[src/rtl/punc_exec_datapath.sv]
// rtl/punc_exec_datapath.sv - PUnC LC3 execution datapath with req/ack memory port
`timescale 1ns/1ps
module punc_exec_datapath #(
    parameter int                DATA_W      = 16,
    parameter logic [DATA_W-1:0] PC_RESET    = '0,
    parameter int                MEM_TIMEOUT = 255
) (
    input  logic              i_clk,
    input  logic              i_rst_n,
    input  logic              i_cmd_valid,
    input  logic [2:0]        i_cmd_op,
    output logic              o_cmd_ready,
    output logic              o_done,
    output logic              o_err,
    output logic [15:0]       o_ir,
    output logic              o_n,
    output logic              o_z,
    output logic              o_p,
    output logic              o_mem_req,
    output logic              o_mem_we,
    output logic [DATA_W-1:0] o_mem_addr,
    output logic [DATA_W-1:0] o_mem_wdata,
    input  logic [DATA_W-1:0] i_mem_rdata,
    input  logic              i_mem_ack,
    input  logic [2:0]        i_rf_debug_addr,
    output logic [DATA_W-1:0] o_rf_debug_data,
    output logic [DATA_W-1:0] o_pc_debug_data
);
    localparam logic [2:0] OP_FETCH  = 3'd0;
    localparam logic [2:0] OP_ALU    = 3'd1;
    localparam logic [2:0] OP_LOAD   = 3'd2;
    localparam logic [2:0] OP_STORE  = 3'd3;
    localparam logic [2:0] OP_BRANCH = 3'd4;
    localparam logic [2:0] OP_JUMP   = 3'd5;
    localparam int         CNT_W     = $clog2(MEM_TIMEOUT + 2);

    typedef enum logic [2:0] {S_IDLE, S_MEM1, S_GAP, S_MEM2, S_POST, S_EXEC} state_t;

    state_t             r_state, w_state_nxt;
    logic [15:0]        r_ir;
    logic [DATA_W-1:0]  r_pc;
    logic [DATA_W-1:0]  r_rf [8];
    logic               r_n, r_z, r_p;
    logic [2:0]         r_op;
    logic               r_err, r_two;
    logic [DATA_W-1:0]  r_mem_addr, r_mem_wdata, r_data;
    logic               r_mem_we;
    logic [CNT_W-1:0]   r_cnt;

    logic [3:0]         w_opc;
    logic [2:0]         w_dr, w_sr1, w_sr2;
    logic [DATA_W-1:0]  w_sext5, w_sext6, w_sext9, w_sext11;
    logic [DATA_W-1:0]  w_pc_off9, w_pc_off11, w_base_off6, w_alu_b;
    logic               w_legal, w_mem, w_two, w_first_we;
    logic [DATA_W-1:0]  w_first_addr;
    logic               w_timeout, w_br_taken, w_wr_en;
    logic [DATA_W-1:0]  w_wr_val;

    assign w_opc       = r_ir[15:12];
    assign w_dr        = r_ir[11:9];
    assign w_sr1       = r_ir[8:6];
    assign w_sr2       = r_ir[2:0];
    assign w_sext5     = {{(DATA_W-5){r_ir[4]}}, r_ir[4:0]};
    assign w_sext6     = {{(DATA_W-6){r_ir[5]}}, r_ir[5:0]};
    assign w_sext9     = {{(DATA_W-9){r_ir[8]}}, r_ir[8:0]};
    assign w_sext11    = {{(DATA_W-11){r_ir[10]}}, r_ir[10:0]};
    assign w_pc_off9   = r_pc + w_sext9;
    assign w_pc_off11  = r_pc + w_sext11;
    assign w_base_off6 = r_rf[w_sr1] + w_sext6;
    assign w_alu_b     = r_ir[5] ? w_sext5 : r_rf[w_sr2];
    assign w_br_taken  = (r_ir[11] & r_n) | (r_ir[10] & r_z) | (r_ir[9] & r_p);
    assign w_timeout   = (MEM_TIMEOUT != 0) && (int'(r_cnt) == MEM_TIMEOUT - 1);

    assign o_cmd_ready     = (r_state == S_IDLE);
    assign o_done          = (r_state == S_EXEC);
    assign o_err           = o_done & r_err;
    assign o_ir            = r_ir;
    assign o_n             = r_n;
    assign o_z             = r_z;
    assign o_p             = r_p;
    assign o_mem_req       = (r_state == S_MEM1) || (r_state == S_MEM2);
    assign o_mem_we        = r_mem_we;
    assign o_mem_addr      = r_mem_addr;
    assign o_mem_wdata     = r_mem_wdata;
    assign o_rf_debug_data = r_rf[i_rf_debug_addr];
    assign o_pc_debug_data = r_pc;

    // Decode of the offered command against the current IR: legality and first access.
    always_comb begin
        w_legal      = 1'b0;
        w_mem        = 1'b0;
        w_two        = 1'b0;
        w_first_we   = 1'b0;
        w_first_addr = r_pc;
        case (i_cmd_op)
            OP_FETCH: begin
                w_legal = 1'b1;
                w_mem   = 1'b1;
            end
            OP_ALU: w_legal = (w_opc == 4'b0001) || (w_opc == 4'b0101) || (w_opc == 4'b1001);
            OP_LOAD: begin
                case (w_opc)
                    4'b0010: begin w_legal = 1'b1; w_mem = 1'b1; w_first_addr = w_pc_off9; end
                    4'b0110: begin w_legal = 1'b1; w_mem = 1'b1; w_first_addr = w_base_off6; end
                    4'b1010: begin w_legal = 1'b1; w_mem = 1'b1; w_two = 1'b1; w_first_addr = w_pc_off9; end
                    4'b1110: w_legal = 1'b1;
                    default: ;
                endcase
            end
            OP_STORE: begin
                case (w_opc)
                    4'b0011: begin w_legal = 1'b1; w_mem = 1'b1; w_first_we = 1'b1; w_first_addr = w_pc_off9; end
                    4'b0111: begin w_legal = 1'b1; w_mem = 1'b1; w_first_we = 1'b1; w_first_addr = w_base_off6; end
                    4'b1011: begin w_legal = 1'b1; w_mem = 1'b1; w_two = 1'b1; w_first_addr = w_pc_off9; end
                    default: ;
                endcase
            end
            OP_BRANCH: w_legal = (w_opc == 4'b0000);
            OP_JUMP:   w_legal = (w_opc == 4'b1100) || (w_opc == 4'b0100);
            default: ;
        endcase
    end

    always_comb begin
        w_wr_en  = 1'b0;
        w_wr_val = '0;
        case (r_op)
            OP_ALU: begin
                w_wr_en = 1'b1;
                case (w_opc)
                    4'b0001: w_wr_val = r_rf[w_sr1] + w_alu_b;
                    4'b0101: w_wr_val = r_rf[w_sr1] & w_alu_b;
                    default: w_wr_val = ~r_rf[w_sr1];
                endcase
            end
            OP_LOAD: begin
                w_wr_en  = 1'b1;
                w_wr_val = (w_opc == 4'b1110) ? w_pc_off9 : r_data;
            end
            default: ;
        endcase
    end

    always_comb begin
        w_state_nxt = r_state;
        case (r_state)
            S_IDLE: if (i_cmd_valid) w_state_nxt = (w_legal && w_mem) ? S_MEM1 : S_EXEC;
            S_MEM1: begin
                if (i_mem_ack)      w_state_nxt = r_two ? S_GAP : S_POST;
                else if (w_timeout) w_state_nxt = S_EXEC;
            end
            S_GAP:  w_state_nxt = S_MEM2;
            S_MEM2: begin
                if (i_mem_ack)      w_state_nxt = S_POST;
                else if (w_timeout) w_state_nxt = S_EXEC;
            end
            S_POST: w_state_nxt = S_EXEC;
            S_EXEC: w_state_nxt = S_IDLE;
            default: w_state_nxt = S_IDLE;
        endcase
    end

    always_ff @(posedge i_clk or negedge i_rst_n) begin
        if (!i_rst_n) begin
            r_state <= S_IDLE;
            r_cnt   <= '0;
        end else begin
            r_state <= w_state_nxt;
            r_cnt   <= o_mem_req ? r_cnt + CNT_W'(1) : '0;
        end
    end

    // Architectural state changes only in EXEC, so a timed-out command leaves no trace.
    always_ff @(posedge i_clk or negedge i_rst_n) begin
        if (!i_rst_n) begin
            r_pc        <= PC_RESET;
            r_ir        <= '0;
            for (int i = 0; i < 8; i++) r_rf[i] <= '0;
            r_n         <= 1'b0;
            r_z         <= 1'b0;
            r_p         <= 1'b0;
            r_op        <= OP_FETCH;
            r_err       <= 1'b0;
            r_two       <= 1'b0;
            r_mem_addr  <= '0;
            r_mem_wdata <= '0;
            r_mem_we    <= 1'b0;
            r_data      <= '0;
        end else begin
            case (r_state)
                S_IDLE: begin
                    if (i_cmd_valid) begin
                        r_op        <= i_cmd_op;
                        r_err       <= !w_legal;
                        r_two       <= w_two;
                        r_mem_addr  <= w_first_addr;
                        r_mem_we    <= w_first_we;
                        r_mem_wdata <= r_rf[w_dr];
                    end
                end
                S_MEM1: begin
                    if (i_mem_ack) begin
                        r_data <= i_mem_rdata;
                        if (r_two) begin
                            r_mem_addr <= i_mem_rdata;
                            r_mem_we   <= (r_op == OP_STORE);
                        end
                    end else if (w_timeout) begin
                        r_err <= 1'b1;
                    end
                end
                S_MEM2: begin
                    if (i_mem_ack)      r_data <= i_mem_rdata;
                    else if (w_timeout) r_err  <= 1'b1;
                end
                S_EXEC: begin
                    if (!r_err) begin
                        if (w_wr_en) begin
                            r_rf[w_dr] <= w_wr_val;
                            r_n        <= w_wr_val[DATA_W-1];
                            r_z        <= (w_wr_val == '0);
                            r_p        <= !w_wr_val[DATA_W-1] && (w_wr_val != '0);
                        end
                        case (r_op)
                            OP_FETCH: begin
                                r_ir <= r_data[15:0];
                                r_pc <= r_pc + DATA_W'(1);
                            end
                            OP_BRANCH: if (w_br_taken) r_pc <= w_pc_off9;
                            OP_JUMP: begin
                                if (w_opc == 4'b1100) begin
                                    r_pc <= r_rf[w_sr1];
                                end else begin
                                    r_rf[7] <= r_pc;
                                    r_pc    <= r_ir[11] ? w_pc_off11 : r_rf[w_sr1];
                                end
                            end
                            default: ;
                        endcase
                    end
                end
                default: ;
            endcase
        end
    end
endmodule
[config.mk]
export PLATFORM = asap7
export DESIGN_NAME = punc_exec_datapath
export DESIGN_NICKNAME = d
export VERILOG_FILES = /design/src/rtl/punc_exec_datapath.sv
export SDC_FILE = /design/constraint.sdc
export NUM_CORES = 1
export LEC_CHECK = 0
export ABC_AREA = 0
export BUFFER_PORTS_ARGS = -buffer_cell BUFx2_ASAP7_75t_R
export CAP_MARGIN = 20
export CORE_ASPECT_RATIO = 2
export CORE_MARGIN = 1.5
export CORE_UTILIZATION = 57
export CORNER = TC
export DETAILED_ROUTE_END_ITERATION = 8
export PLACE_DENSITY = 0.86
export SLEW_MARGIN = 30
export SYNTH_ARGS = -nofsm -noshare
export SYNTH_HDL_FRONTEND = slang
export SYNTH_SLANG_ARGS = --single-unit
[constraint.sdc]
# times in ps, capacitances in fF
create_clock -name i_clk -period 643 [get_ports i_clk]
set_input_delay 32.15 -clock i_clk [delete_from_list [all_inputs] [get_ports i_clk]]
set_output_delay 32.15 -clock i_clk [all_outputs]
set_load 1 [all_outputs]
[Word-level counts from Yosys, hierarchy flattened]
Cells that the tools add are included.
Word-level totals
  register bits after elaboration: 229
  RAM bits: 0
  bits in latches: 0
  ROM bits: 0
  output and inout bits: 88
  input port bits: 26
  memories kept: 0
Operators by class
  multiply operators: 0
  reductions and logical operators: 34
  shifts and indexed selects: 0
  order comparisons: 5
  equal/unequal tests: 34
  mux-type cells: 60
  bitwise gates (word level): 13
  div/mod/pow operators: 0
  $add $sub $neg: 6
Operator list (number)
  2-to-1 mux 16 bit: 20
  binary-select mux 16 bit (select 3 bit): 4
  one-hot mux 16 bit (2 select lines): 6
  bitwise mux 128 bit: 1
  adder 16 bit: 4
  demux 16 bit (select 3 bit): 1
  one-hot mux 16 bit (3 select lines): 1
  == test 4 bit (second input constant): 5
  == test 3 x 2 -> 1 bit (second input constant): 6
  == test 3 bit (second input constant): 6
  2-to-1 mux 3 bit: 6
  adder 16 x 1 -> 16 bit (second input constant): 1
  bitwise AND 16 bit: 1
  == test 4 x 3 -> 1 bit (second input constant): 4
  >= comparator 4 bit (second input constant): 4
  zero test 16 bit: 1
  NOT 16 bit: 1
  NOT 3 -> 4 bit: 4
  nonzero test 16 bit: 1
  one-hot mux 3 bit (5 select lines): 1
  2-to-1 mux 1 bit: 14
  AND reduction 4 bit: 3
  inequality test 2 bit (second input constant): 5
  OR reduction 2 bit: 5
  25 further kinds: 47

[Logic depth before layout (Yosys ltp)]
Gate-level depths: netlist of the first run.
  word-level depth: 12
  depth in mapped cells: 20
  mapped depth without buffers: 17

[Worst setup path before layout of the first run]
Ideal clock, no wire load.
  path type: reg-to-reg
  from: register r_ir[0] (netlist: o_ir[0])
  to: register r_z (netlist: o_z)
  clock period less this slack: 692.8 ps
  stages on the path, launching flop included: 19
  path slack: -49.8 ps
  data arrival time: 673.8 ps
  setup time: 18.9 ps
  path through: DFFASRHQNx1 BUFx2 BUFx2 BUFx2 BUFx2 NOR2x1 FAx1 MAJx2 OA21x2 FAx1 OA211x2 AO21x1 AO21x1 BUFx2 OR4x1 OR5x1 AOI211x1 AND5x2 AO22x2
On the way
  word-level cells in the longest chain between the ends: 9
RTL lines
  from (decl): line 40  | logic [15:0] r_ir;
  from (signal assigned): line 226  | r_ir <= r_data[15:0];
  NOT 3 -> 4 bit (implied by the code): line 70  | assign w_alu_b = r_ir[5] ? w_sext5 : r_rf[w_sr2];
  binary-select mux 16 bit (select 3 bit): line 70
  2-to-1 mux 16 bit (implied by the code) (2 in a row): line 70
  2-to-1 mux 16 bit: line 70
  adder 16 bit / bitwise AND 16 bit (equally long branches): line 131, 132
  one-hot mux 16 bit (2 select lines): line 130  | case (w_opc)
  one-hot mux 16 bit (2 select lines) *: line 127  | case (r_op)
  zero test 16 bit *: line 221  | r_z <= (w_wr_val == '0);
  to (signal assigned): line 221
  to (decl): line 43  | logic r_n, r_z, r_p;
Every way passes the cells marked *; elsewhere a longest branch is shown, timed or not. The select of a mux whose other input is x is not followed.
A chain may end at the register's enable or synchronous reset.

[Worst setup path after layout of the first run]
  from: register r_ir[6] (netlist: o_ir[6])
  to: register r_z (netlist: o_z)
On the way
  word-level cells in the longest chain between the ends: 8
RTL lines
  NOT 3 -> 4 bit (implied by the code): line 131, 132, 133
  binary-select mux 16 bit (select 3 bit): line 131, 132, 133
  2-to-1 mux 16 bit (implied by the code) (2 in a row): line 131, 132, 133
  adder 16 bit (tied with other cells): line 131  | 4'b0001: w_wr_val = r_rf[w_sr1] + w_alu_b;
  one-hot mux 16 bit (2 select lines): line 130
  one-hot mux 16 bit (2 select lines) *: line 127
  zero test 16 bit *: line 221
Marked as above.

==> flow_metrics.tcl, run 1 <==
set metrics [dict create \
    io_pins 114 \
    initial_core_util_pct 57.77 \
    p_switching_uw 1868 \
    ys_warn_count 1 \
    cts.clk_slew.worst_paths_ps 19 \
    io_buffers 113 \
    ys_seq_elements 229 \
    drc_errors 0 \
    drive_above_1_share_pct 36.37 \
    fillers 2666 \
    dr_wl_m4_um 1181 \
    run_status "finished with violations" \
    yosys.area_share.simple_pct 23.31 \
    grt_max_degree 95 \
    seqPwrFrac_pct 19.8 \
    clock.fmax_ghz 1.511 \
    drv_slew 0 \
    cp.required_ps 708 \
    period_share_pct 102.9 \
    grt_usage_pct 15.48 \
    h-tree-depth 1 \
    rows 120 \
    timing.hold.ws_ps 3.809 \
    cts_tree "built" \
    violations "setup timing" \
    synth_area_leaders "DFFASRHQNx1, NAND2x1, OA21x2, OA211x2, AO21x1" \
    critPathMaxFanout 87 \
    synthCells 2478 \
    synth_flop_cell "DFFASRHQNx1" \
    clkSinkCount 229 \
    drtIter0Drc 748 \
    setup_viol_count_final 6 \
    seq_area_um2 86.81 \
    gp_congestion 0.6690 \
    synth_comb_area_leader "compound AO/OA/AOI/OAI gates" \
    drt_wl_total_um 9410 \
    wl_m2_um 2273 \
    core-area_um2 530.1 \
    synth_cell_types 53 \
    yosys.area.top_type "DFFASRHQNx1" \
    postRouteAntennaNets 0 \
    p_int_uw 2002 \
    cts_buffers 13 \
    crit_type "flop to flop" \
    synthArstFlopShare_pct 100.0 \
    die_y_um 35.78 \
    multi_input_area_um2 193.4 \
    design_area_um2 333.8 \
    cts_buffer_depth 3 \
    fin_nets 2802 \
    hold_path.class "primary input to flop" \
    arrival_ps 726 \
    ir_worst_vdd_mv 7.093 \
    grt_pass1_wl_um 13550 \
    via_per_inst 8.862 \
    cp-startpoint "o_ir[6]$_DFFE_PN0P_" \
    avgSynthCellArea_um2 0.1236 \
    grt_pass1_vias 23397 \
    synth_commonest_cells "NAND2x1, OA21x2, DFFASRHQNx1, INVx1, AO21x1" \
    period_minus_slack_ps 661.7 \
    wl_m3_um 4891 \
    p_comb_share_pct 72.3 \
    synth_adder_area_share_pct 1.319 \
    finalHoldViolCount 0 \
    power_leakage_uw 0.2583 \
    yosysMostFrequentCell "NAND2x1" \
    dieArea_um2 693.7 \
    vias 26738 \
    cts_root_buffer "BUFx8" \
    r2r-start "o_ir[6]$_DFFE_PN0P_" \
    fin_setup_tns_ps -33.31 \
    netSwitchingFraction_pct 48.27 \
    worstMarginPinSlew_ps 216.4 \
    n_antenna_cell 0 \
    synth_compound_area_share_pct 34.36 \
    dieWidth_um 19.39 \
    wl_per_cell_um 3.119 \
    area_growth_pct 8.989 \
    dp_hpwl_um 7233 \
    powerDensity_mw_per_mm2 11600 \
    clk_latency_ps 87 \
    rsz0062_at_grt "true" \
    pwr-share-clk_pct 8.0 \
    min-delay-start "i_mem_rdata[11]" \
    overflow 0 \
    fin_skew_ps 9.778 \
    cp-start-kind "flop" \
    cap_violations 0 \
    critPathCaptureType "flop" \
    worst_slack_ps -18.69 \
    slew_headroom_pct 32.36 \
    netlist.area_leader.share_pct 28.35 \
    synth-xor-area-share_pct 4.147 \
    seq_area_frac_synth_pct 28.35 \
    placed_area_um2 324.7 \
    synth_area_um2 306.2 \
    final_util_pct 62.96 \
    first_pass_iters 5 \
]
==> registers in the layout, indices dropped and copies added, names as in the netlist, 3 cells and up <==
signal / cells
r_rf: 128
o_ir: 16
o_mem_addr: 16
o_mem_wdata: 16
o_pc_debug_data: 16
r_data: 16
r_cnt: 9
r_op: 3
r_state: 3
==> critical path, stage by stage, from the launching register on <==
cell         delay, ps
DFFASRHQNx1         60
BUFx10              33
BUFx10              41
NOR2x1              29
AO21x1              37
AO32x1              50
OA22x2              36
OR3x1               30
OA21x2              30
AND3x2              22
OA21x2              24
OR4x1               40
OR5x1               50
AOI211x1            20
AND5x2              46
AO22x2              25
==> area by class of cell <==
type                            count  share of cell area [%]
Multi-Input combinational cell   1817                   57.94
Sequential cell                   229                   26.01
Timing Repair Buffer              263                   6.570
Tie cell                          229                   3.001
Inverter                          218                   2.879
Tap cell                          240                   2.097
Clock buffer                       18                   1.415
Clock inverter                      3                 0.08737
==> through the flow <==
stage	instances	total power [uW]	worst slack, ps
finish	3017	3871	-18.69
global route	3017	3948	-5.729
CTS	3012	3796	1.771
detailed placement	2949	3484	2.743
global placement	2949	3440	9.842
floorplan	2706	3018	0.6644
==> power groups by stage <==
stage	Combinational [uW]	Sequential (uW)	Clock, uW
after detailed placement	2720	768	0
after floorplan	2350	668	0
after global routing	2860	771	320
after CTS	2730	761	308
final	2800	766	308
after global placement	2680	764	0
==> metal layers <==
layer | global-route usage, % | up-vias | part of all wire [%]
M1 | - | 9105 | -
M2 | 27.51 | 14228 | 24
M3 | 34.51 | 2822 | 52
M4 | 2.532 | 560 | 13
M5 | 10.44 | 13 | 11
M6 | 0 | 10 | 0.043
M7 | 0.4822 | - | 0.35
==> path summary, 6_finish.rpt <==
check,to,slack (ps),cells after the start
worst max-delay path,o_z$_DFFE_PN0P_,-19,15
max in group asynchronous,o_ir[6]$_DFFE_PN0P_,501,6
worst max register to register,o_z$_DFFE_PN0P_,-19,15
min in group asynchronous,r_rf[108]$_DFFE_PN0P_,5,5
worst min register to register,o_mem_addr[9]$_DFFE_PN0P_,57,1
worst min-delay path,r_data[11]$_DFFE_PN0P_,4,4
==> kinds of logic (layout without fill, tap and decap cells) <==
kind of cell | count (synthesis) | count (layout)
compound gates | 911 | 911
buf+inv | 431 | 502
fa+ha+maj | 28 | 28
simple gates | 799 | 799
xor+xnor | 79 | 79
flops | 229 | 229
other cells | 1 | 229
==> what timing repair did <==
item,in CTS,in global routing
pin swaps,1,3
hold buffers,42,0
endpoints found under the setup margin,1,6
setup buffers,0,4
endpoints found under the hold margin,119,0
==> cell usage in the layout (no fill, tap or decap), types with 6 or more instances in the layout <==
master,Yosys,layout
DFFASRHQNx1,229,229
OA22x2,12,12
XOR2x2,17,17
BUFx2,191,152
OA31x2,6,6
AO22x1,24,24
OR4x1,29,29
BUFx16f,0,10
NAND2x1,358,358
BUFx3,14,99
INVx1,215,214
OR3x1,83,83
OR5x1,7,7
AOI22x1,23,23
OA21x2,231,231
XNOR2x2,60,60
AO32x1,25,25
AO221x1,37,37
OAI22x1,28,28
OAI21x1,27,27
AO21x1,210,210
AND4x1,14,14
OA211x2,194,194
AND2x2,97,97
OA222x2,26,26
AOI211x1,14,14
OR2x2,31,31
AO31x2,7,7
BUFx6f,3,8
TIEHIx1,1,229
BUFx10,0,6
MAJx2,23,23
NOR2x1,108,107
AOI21x1,29,29
AND3x1,58,58
AOI221x1,7,7
AND5x1,6,6
(Power assumes the default switching activity.)
==> inputs of run 2 (changes only) <==
--- a/config.mk
+++ b/config.mk
@@ -12,6 +12,7 @@
 export CORE_MARGIN = 1.5
 export CORE_UTILIZATION = 57
 export CORNER = TC
+export CTS_BUF_LIST = BUFx16f_ASAP7_75t_R
 export DETAILED_ROUTE_END_ITERATION = 8
 export PLACE_DENSITY = 0.86
 export SLEW_MARGIN = 30
==> run 2 against run 1 <==
  * The run now ends clean
  * Worst setup slack gained 20 ps
  * First-iteration DRC count increased by 11%
  * Global-route usage is essentially flat
  * Critical path type unchanged
  * Largest cell class unchanged
==> flow_metrics.tcl, run 2 (synthesis results as in run 1) <==
set metrics [dict create \
    rsz0062_at_grt "true" \
    pwr-share-clk_pct 7.7 \
    ir_worst_vdd_mv 7.086 \
    grt_pass1_wl_um 13550 \
    area_growth_pct 8.827 \
    period_minus_slack_ps 641.9 \
    cts_buffer_depth 3 \
    worst_slack_ps 1.056 \
    core-area_um2 530.1 \
    cp-start-kind "flop" \
    cts.clk_slew.worst_paths_ps 18 \
    vias 26729 \
    period_share_pct 99.84 \
    rows 120 \
    run_status "finished clean" \
    largest_reg_flops 128 \
    die_y_um 35.78 \
    clk_latency_ps 73 \
    powerDensity_mw_per_mm2 11570 \
    final_util_pct 62.87 \
    drv_slew 0 \
    top_register "r_rf" \
    timing.hold.ws_ps 5.968 \
    seqPwrFrac_pct 19.8 \
    io_buffers 113 \
    layoutNonFillerInstCount 3013 \
    n_antenna_cell 0 \
    cap_violations 0 \
    grt_pass1_vias 23374 \
    netSwitchingFraction_pct 48.44 \
    dp_hpwl_um 7233 \
    grt_usage_pct 15.49 \
    fillers 2660 \
    cpMaxStageDelayCell "DFFASRHQNx1" \
    final_common_cell "NAND2x1" \
    clock.fmax_ghz 1.558 \
    wl_m3_um 4858 \
    first_pass_iters 5 \
    drt_wl_total_um 9406 \
    dieArea_um2 693.7 \
    io_pins 114 \
    p_int_uw 1989 \
    finalHoldViolCount 0 \
    cts_buffers 13 \
    cp.required_ps 694 \
    setup_viol_count_final 0 \
    worstMarginPinSlew_ps 223.7 \
    power_leakage_uw 0.2578 \
    cts_tree "built" \
    fin_nets 2798 \
    initial_core_util_pct 57.77 \
    clkSinkCount 229 \
    p_comb_share_pct 72.4 \
    overflow 0 \
    drc_errors 0 \
    postRouteAntennaNets 0 \
    arrival_ps 693 \
    critPathCaptureType "flop" \
    dr_wl_m4_um 1229 \
    crit_type "flop to flop" \
    p_switching_uw 1868 \
    drtIter0Drc 830 \
    final_cell_mix "NAND2x1, OA21x2, DFFASRHQNx1, TIEHIx1, INVx1" \
    max_stage_delay_ps 60 \
    cts_root_buffer "BUFx16f" \
    dieWidth_um 19.39 \
    drive_above_1_share_pct 36.28 \
    fin_skew_ps 8.768 \
    gp_congestion 0.6690 \
    grt_max_degree 95 \
    critPathMaxFanout 87 \
    hold_path.class "primary input to async pin" \
    via_per_inst 8.871 \
    wl_per_cell_um 3.122 \
    wl_m2_um 2235 \
    cpMostUsedCell "OA21x2" \
    post-place-cells 2949 \
    slew_headroom_pct 30.09 \
    h-tree-depth 1 \
    path_cells "BUFx10 -> BUFx12f -> NOR2x1 -> AO21x1 -> AO32x1 -> OA22x2 -> OR3x1 -> OA21x2 -> AND3x2 -> OA21x2 -> OR4x1 -> OR5x1 -> AOI211x1 -> AND5x2 -> AO22x2" \
    dp_slack_ps 2.743 \
]
-- run 2: changes by cell type in the layout (fill, tap and decap cells not counted), sizes merged --
cell	before	now
BUF	281	272
INV	221	226
-- run 2: area by class of cell --
cell class              count  area, um^2  area share, %
clock buffers              13       4.170          1.251
clock inverters             8      0.5832         0.1750
inverters                 218       9.608          2.883
multi-input cells        1817       193.4          58.03
flip-flops and latches    229       86.81          26.05
well taps                 240       6.998          2.100
tie cells                 229       10.02          3.006
repair buffers            259       21.70          6.510
-- run 2: path summary, 6_finish.rpt --
kind / start / end / slack [ps] / cells past startpoint
max: o_ir[6]$_DFFE_PN0P_ / o_z$_DFFE_PN0P_ / 1 / 15
min: i_rst_n / r_rf[45]$_DFFE_PN0P_ / 6 / 4
max reg2reg: o_ir[6]$_DFFE_PN0P_ / o_z$_DFFE_PN0P_ / 1 / 15
min reg2reg: o_mem_addr[9]$_DFFE_PN0P_ / o_mem_addr[9]$_DFFE_PN0P_ / 57 / 1
max in group asynchronous: i_rst_n / o_ir[6]$_DFFE_PN0P_ / 471 / 6
min in group i_clk: i_cmd_valid / r_state[0]$_DFFE_PN0P_ / 9 / 3
-- run 2: per-layer routing --
metal / track usage (%) / part of all wire, % / vias to the layer above
M5: 10.55 / 11 / 13
M1: - / - / 9097
M7: 0.4822 / 0.35 / -
M6: 0 / 0.021 / 10
M3: 34.35 / 52 / 2872
M2: 27.61 / 24 / 14172
M4: 2.603 / 13 / 565
-- run 2: worst max-delay path: cells and delay by family, from the launching register on --
kind                   cells  cell delay (ps)
AOI/OAI and AO/OA          7              219
and+or+nand+nor            6              217
DFF                        1               60
buffers and inverters      2               69
-- run 2: repair_timing --
item	4_1_cts	5_1_grt
pin swaps	1	2
setup buffers	0	4
setup endpoints to repair	2	6
hold buffers	38	0
hold endpoints to repair	108	0
-- run 2: power groups by stage --
stage	sequential, uW	clock, uW	combinational (uW)
after global routing	771	310	2860
after CTS	761	298	2730
final	765	298	2790
after floorplan	668	0	2350
after detailed placement	768	0	2720
after global placement	764	0	2680
-- run 2: stage by stage --
stage	cell area [um^2]	total power (uW)	setup TNS (ps)
3_5_place_dp	324.7	3484	0
4_1_cts	332.4	3785	0
5_1_grt	333.3	3938	-3.694
3_3_place_gp	324.7	3440	0
6_report	333.3	3857	0
2_1_floorplan	316.5	3018	0
==> inputs of run 3 (changes only) <==
--- a/config.mk
+++ b/config.mk
@@ -12,9 +12,11 @@
 export CORE_MARGIN = 1.5
 export CORE_UTILIZATION = 57
 export CORNER = TC
-export CTS_BUF_LIST = BUFx16f_ASAP7_75t_R
+export CTS_BUF_LIST = BUFx4_ASAP7_75t_R
+export CTS_CLUSTER_SIZE = 28
 export DETAILED_ROUTE_END_ITERATION = 8
 export PLACE_DENSITY = 0.86
+export REMOVE_ABC_BUFFERS = 1
 export SLEW_MARGIN = 30
 export SYNTH_ARGS = -nofsm -noshare
 export SYNTH_HDL_FRONTEND = slang
==> run 3 against run 2 <==
  * Clock power up 6%
  * Clock skew shrank 0.22 ps
  * Final cell count increased by 2.7%
  * Global-route usage grew 0.77 points
  * First-iteration DRC count shrank 3.9%
  * Worst setup slack better by 3.2 ps
  * Critical path depth down 1
  * Critical path type unchanged
  * Worst hold slack worse by 0.27 ps
==> flow_metrics.tcl, run 3 (synthesis results as in run 1) <==
set metrics [dict create \
    endpoint "o_z$_DFFE_PN0P_" \
    p_comb_share_pct 72.9 \
    final_common_cell "NAND2x1" \
    area_growth_pct 10.32 \
    drc_errors 0 \
    dp_slack_ps 18.36 \
    rr_endpoint "o_z$_DFFE_PN0P_" \
    via_per_inst 8.827 \
    dieArea_um2 693.7 \
    worst_slack_ps 4.272 \
    r2r-start "o_ir[0]$_DFFE_PN0P_" \
    gp_congestion 0.7033 \
    r2r.worst_path.cells 14 \
    io_buffers 113 \
    period_minus_slack_ps 638.7 \
    first_pass_iters 5 \
    period_share_pct 99.34 \
    netSwitchingFraction_pct 48.67 \
    cap_violations 0 \
    p_int_uw 2016 \
    finalHoldViolCount 0 \
    cts_buffer_depth 3 \
    rrSetupSlack_ps 4 \
    wl_per_cell_um 3.189 \
    pwr-share-clk_pct 8.0 \
    cts_root_buffer "BUFx4" \
    drv_slew 0 \
    grt_usage_pct 16.26 \
    initial_core_util_pct 57.77 \
    cp.depth 14 \
    p_switching_uw 1912 \
    clock.fmax_ghz 1.566 \
    drive_above_1_share_pct 38.03 \
    run_status "finished clean" \
    critPathTopFamily "compound AO/OA/AOI/OAI gates" \
    cts_buffers 38 \
    critPathMaxFanout 61 \
    power_leakage_uw 0.2611 \
    clkSinkCount 229 \
    postRouteAntennaNets 0 \
    cp.required_ps 725 \
    largest_reg_flops 128 \
    fin_skew_ps 8.550 \
    seqPwrFrac_pct 19.0 \
    max_stage_delay_ps 68 \
    io_pins 114 \
    drtIter0Drc 798 \
    arrival_ps 721 \
    clk_latency_ps 101 \
    hold_depth 5 \
    overflow 0 \
    cpMaxStageDelayCell "OA211x2" \
    cp-start-kind "flop" \
    dr_wl_m4_um 1284 \
    grt_pass1_vias 24512 \
    dp_hpwl_um 7525 \
    setup_viol_count_final 0 \
    hold_path.class "primary input to flop" \
    path_cells "BUFx6f -> BUFx10 -> OA211x2 -> OA21x2 -> OR3x1 -> XNOR2x2 -> AND4x1 -> AO221x1 -> XOR2x2 -> AO21x1 -> OR5x1 -> AOI211x1 -> AND5x2 -> AO22x2" \
    die_y_um 35.78 \
    rsz0062_at_grt "false" \
    worstMarginPinSlew_ps 237.5 \
    cp-startpoint "o_ir[0]$_DFFE_PN0P_" \
    slew_headroom_pct 25.78 \
    n_antenna_cell 0 \
    ir_worst_vdd_mv 6.505 \
    crit_type "flop to flop" \
    grt_max_degree 94 \
    final_cell_mix "NAND2x1, OA21x2, DFFASRHQNx1, TIEHIx1, INVx1" \
    grt_pass1_wl_um 14140 \
    top_register "r_rf" \
    wl_m2_um 2301 \
    rows 120 \
    final_util_pct 63.73 \
    cts.clk_slew.worst_paths_ps 21 \
    cts_tree "built" \
    h-tree-depth 2 \
    drt_wl_total_um 9865 \
    dieWidth_um 19.39 \
    total_power_uw 3928 \
    powerDensity_mw_per_mm2 11630 \
    core-area_um2 530.1 \
    vias 27302 \
    critPathCaptureType "flop" \
    cp.buffers_inverters 2 \
    wl_m3_um 5140 \
    fin_nets 2860 \
]
## run 3: cell type report
cell class	count	area (um^2)
timing repair buffer	296	24.93
clock buffer	55	5.613
fill	2586	192.3
tie	229	10.02
tap	240	6.998
inverter	218	9.608
multi-input combinational	1817	193.3
clock inverter	9	0.5249
sequential	229	86.81
## run 3: worst reg2reg max path, stage delays in order, from the launching register on
cell and delay [ps]:
DFFASRHQNx1 62, BUFx6f 30, BUFx10 38, OA211x2 121, OA21x2 25, OR3x1 45, XNOR2x2 46, AND4x1 32
AO221x1 33, XOR2x2 30, AO21x1 22, OR5x1 40, AOI211x1 19, AND5x2 50, AO22x2 28
## run 3: power by group through the flow
| stage | registers (uW) | logic, uW | clock network (uW) |
|---|---|---|---|
| 3_5_place_dp | 748 | 2760 | 0 |
| 5_1_grt | 754 | 2920 | 330 |
| 3_3_place_gp | 746 | 2730 | 0 |
| 6_report | 747 | 2860 | 316 |
| 2_1_floorplan | 841 | 2090 | 0 |
| 4_1_cts | 741 | 2790 | 315 |
## run 3: worst min path at each step
| stage | from | endpoint | slack (ps) |
|---|---|---|---|
| 5_1_grt | i_mem_rdata[4] | r_data[4]$_DFFE_PN0P_ | 0.5 |
| 4_1_cts | i_mem_rdata[1] | r_data[1]$_DFFE_PN0P_ | 0.4 |
| 6_report | i_mem_rdata[10] | r_data[10]$_DFFE_PN0P_ | 6 |
| 3_5_place_dp | i_rst_n | r_cnt[3]$_DFF_PN0_ | 37 |
| 3_3_place_gp | i_rst_n | r_cnt[3]$_DFF_PN0_ | 40 |
| 2_1_floorplan | i_rst_n | o_ir[0]$_DFFE_PN0P_ | 11 |
## run 3: metrics by stage
step / setup TNS, ps / std cells / hold slack [ps] / area (um^2)
detailed placement: 0 / 2958 / 36.95 / 325.6
finish: 0 / 3093 / 5.695 / 337.8
floorplan: -50800 / 2493 / 10.99 / 299.8
CTS: 0 / 3088 / 0.3503 / 336.7
global placement: 0 / 2958 / 39.86 / 325.6
global route: 0 / 3093 / 0.4978 / 337.8
## run 3: timing repair
item	in CTS	in global routing
endpoints found under the setup margin	0	3
setup buffers	0	1
hold buffers	66	2
hold endpoints to repair	114	15
## run 3: routing by layer
metal	GRT usage (%)	vias to the layer above	part of all wire, %
M3	36.53	2971	52
M2	28.10	14413	23
M6	0	4	0
M4	2.917	668	13
M1	-	9239	-
M7	0.1929	-	0.14
M5	11.45	7	11
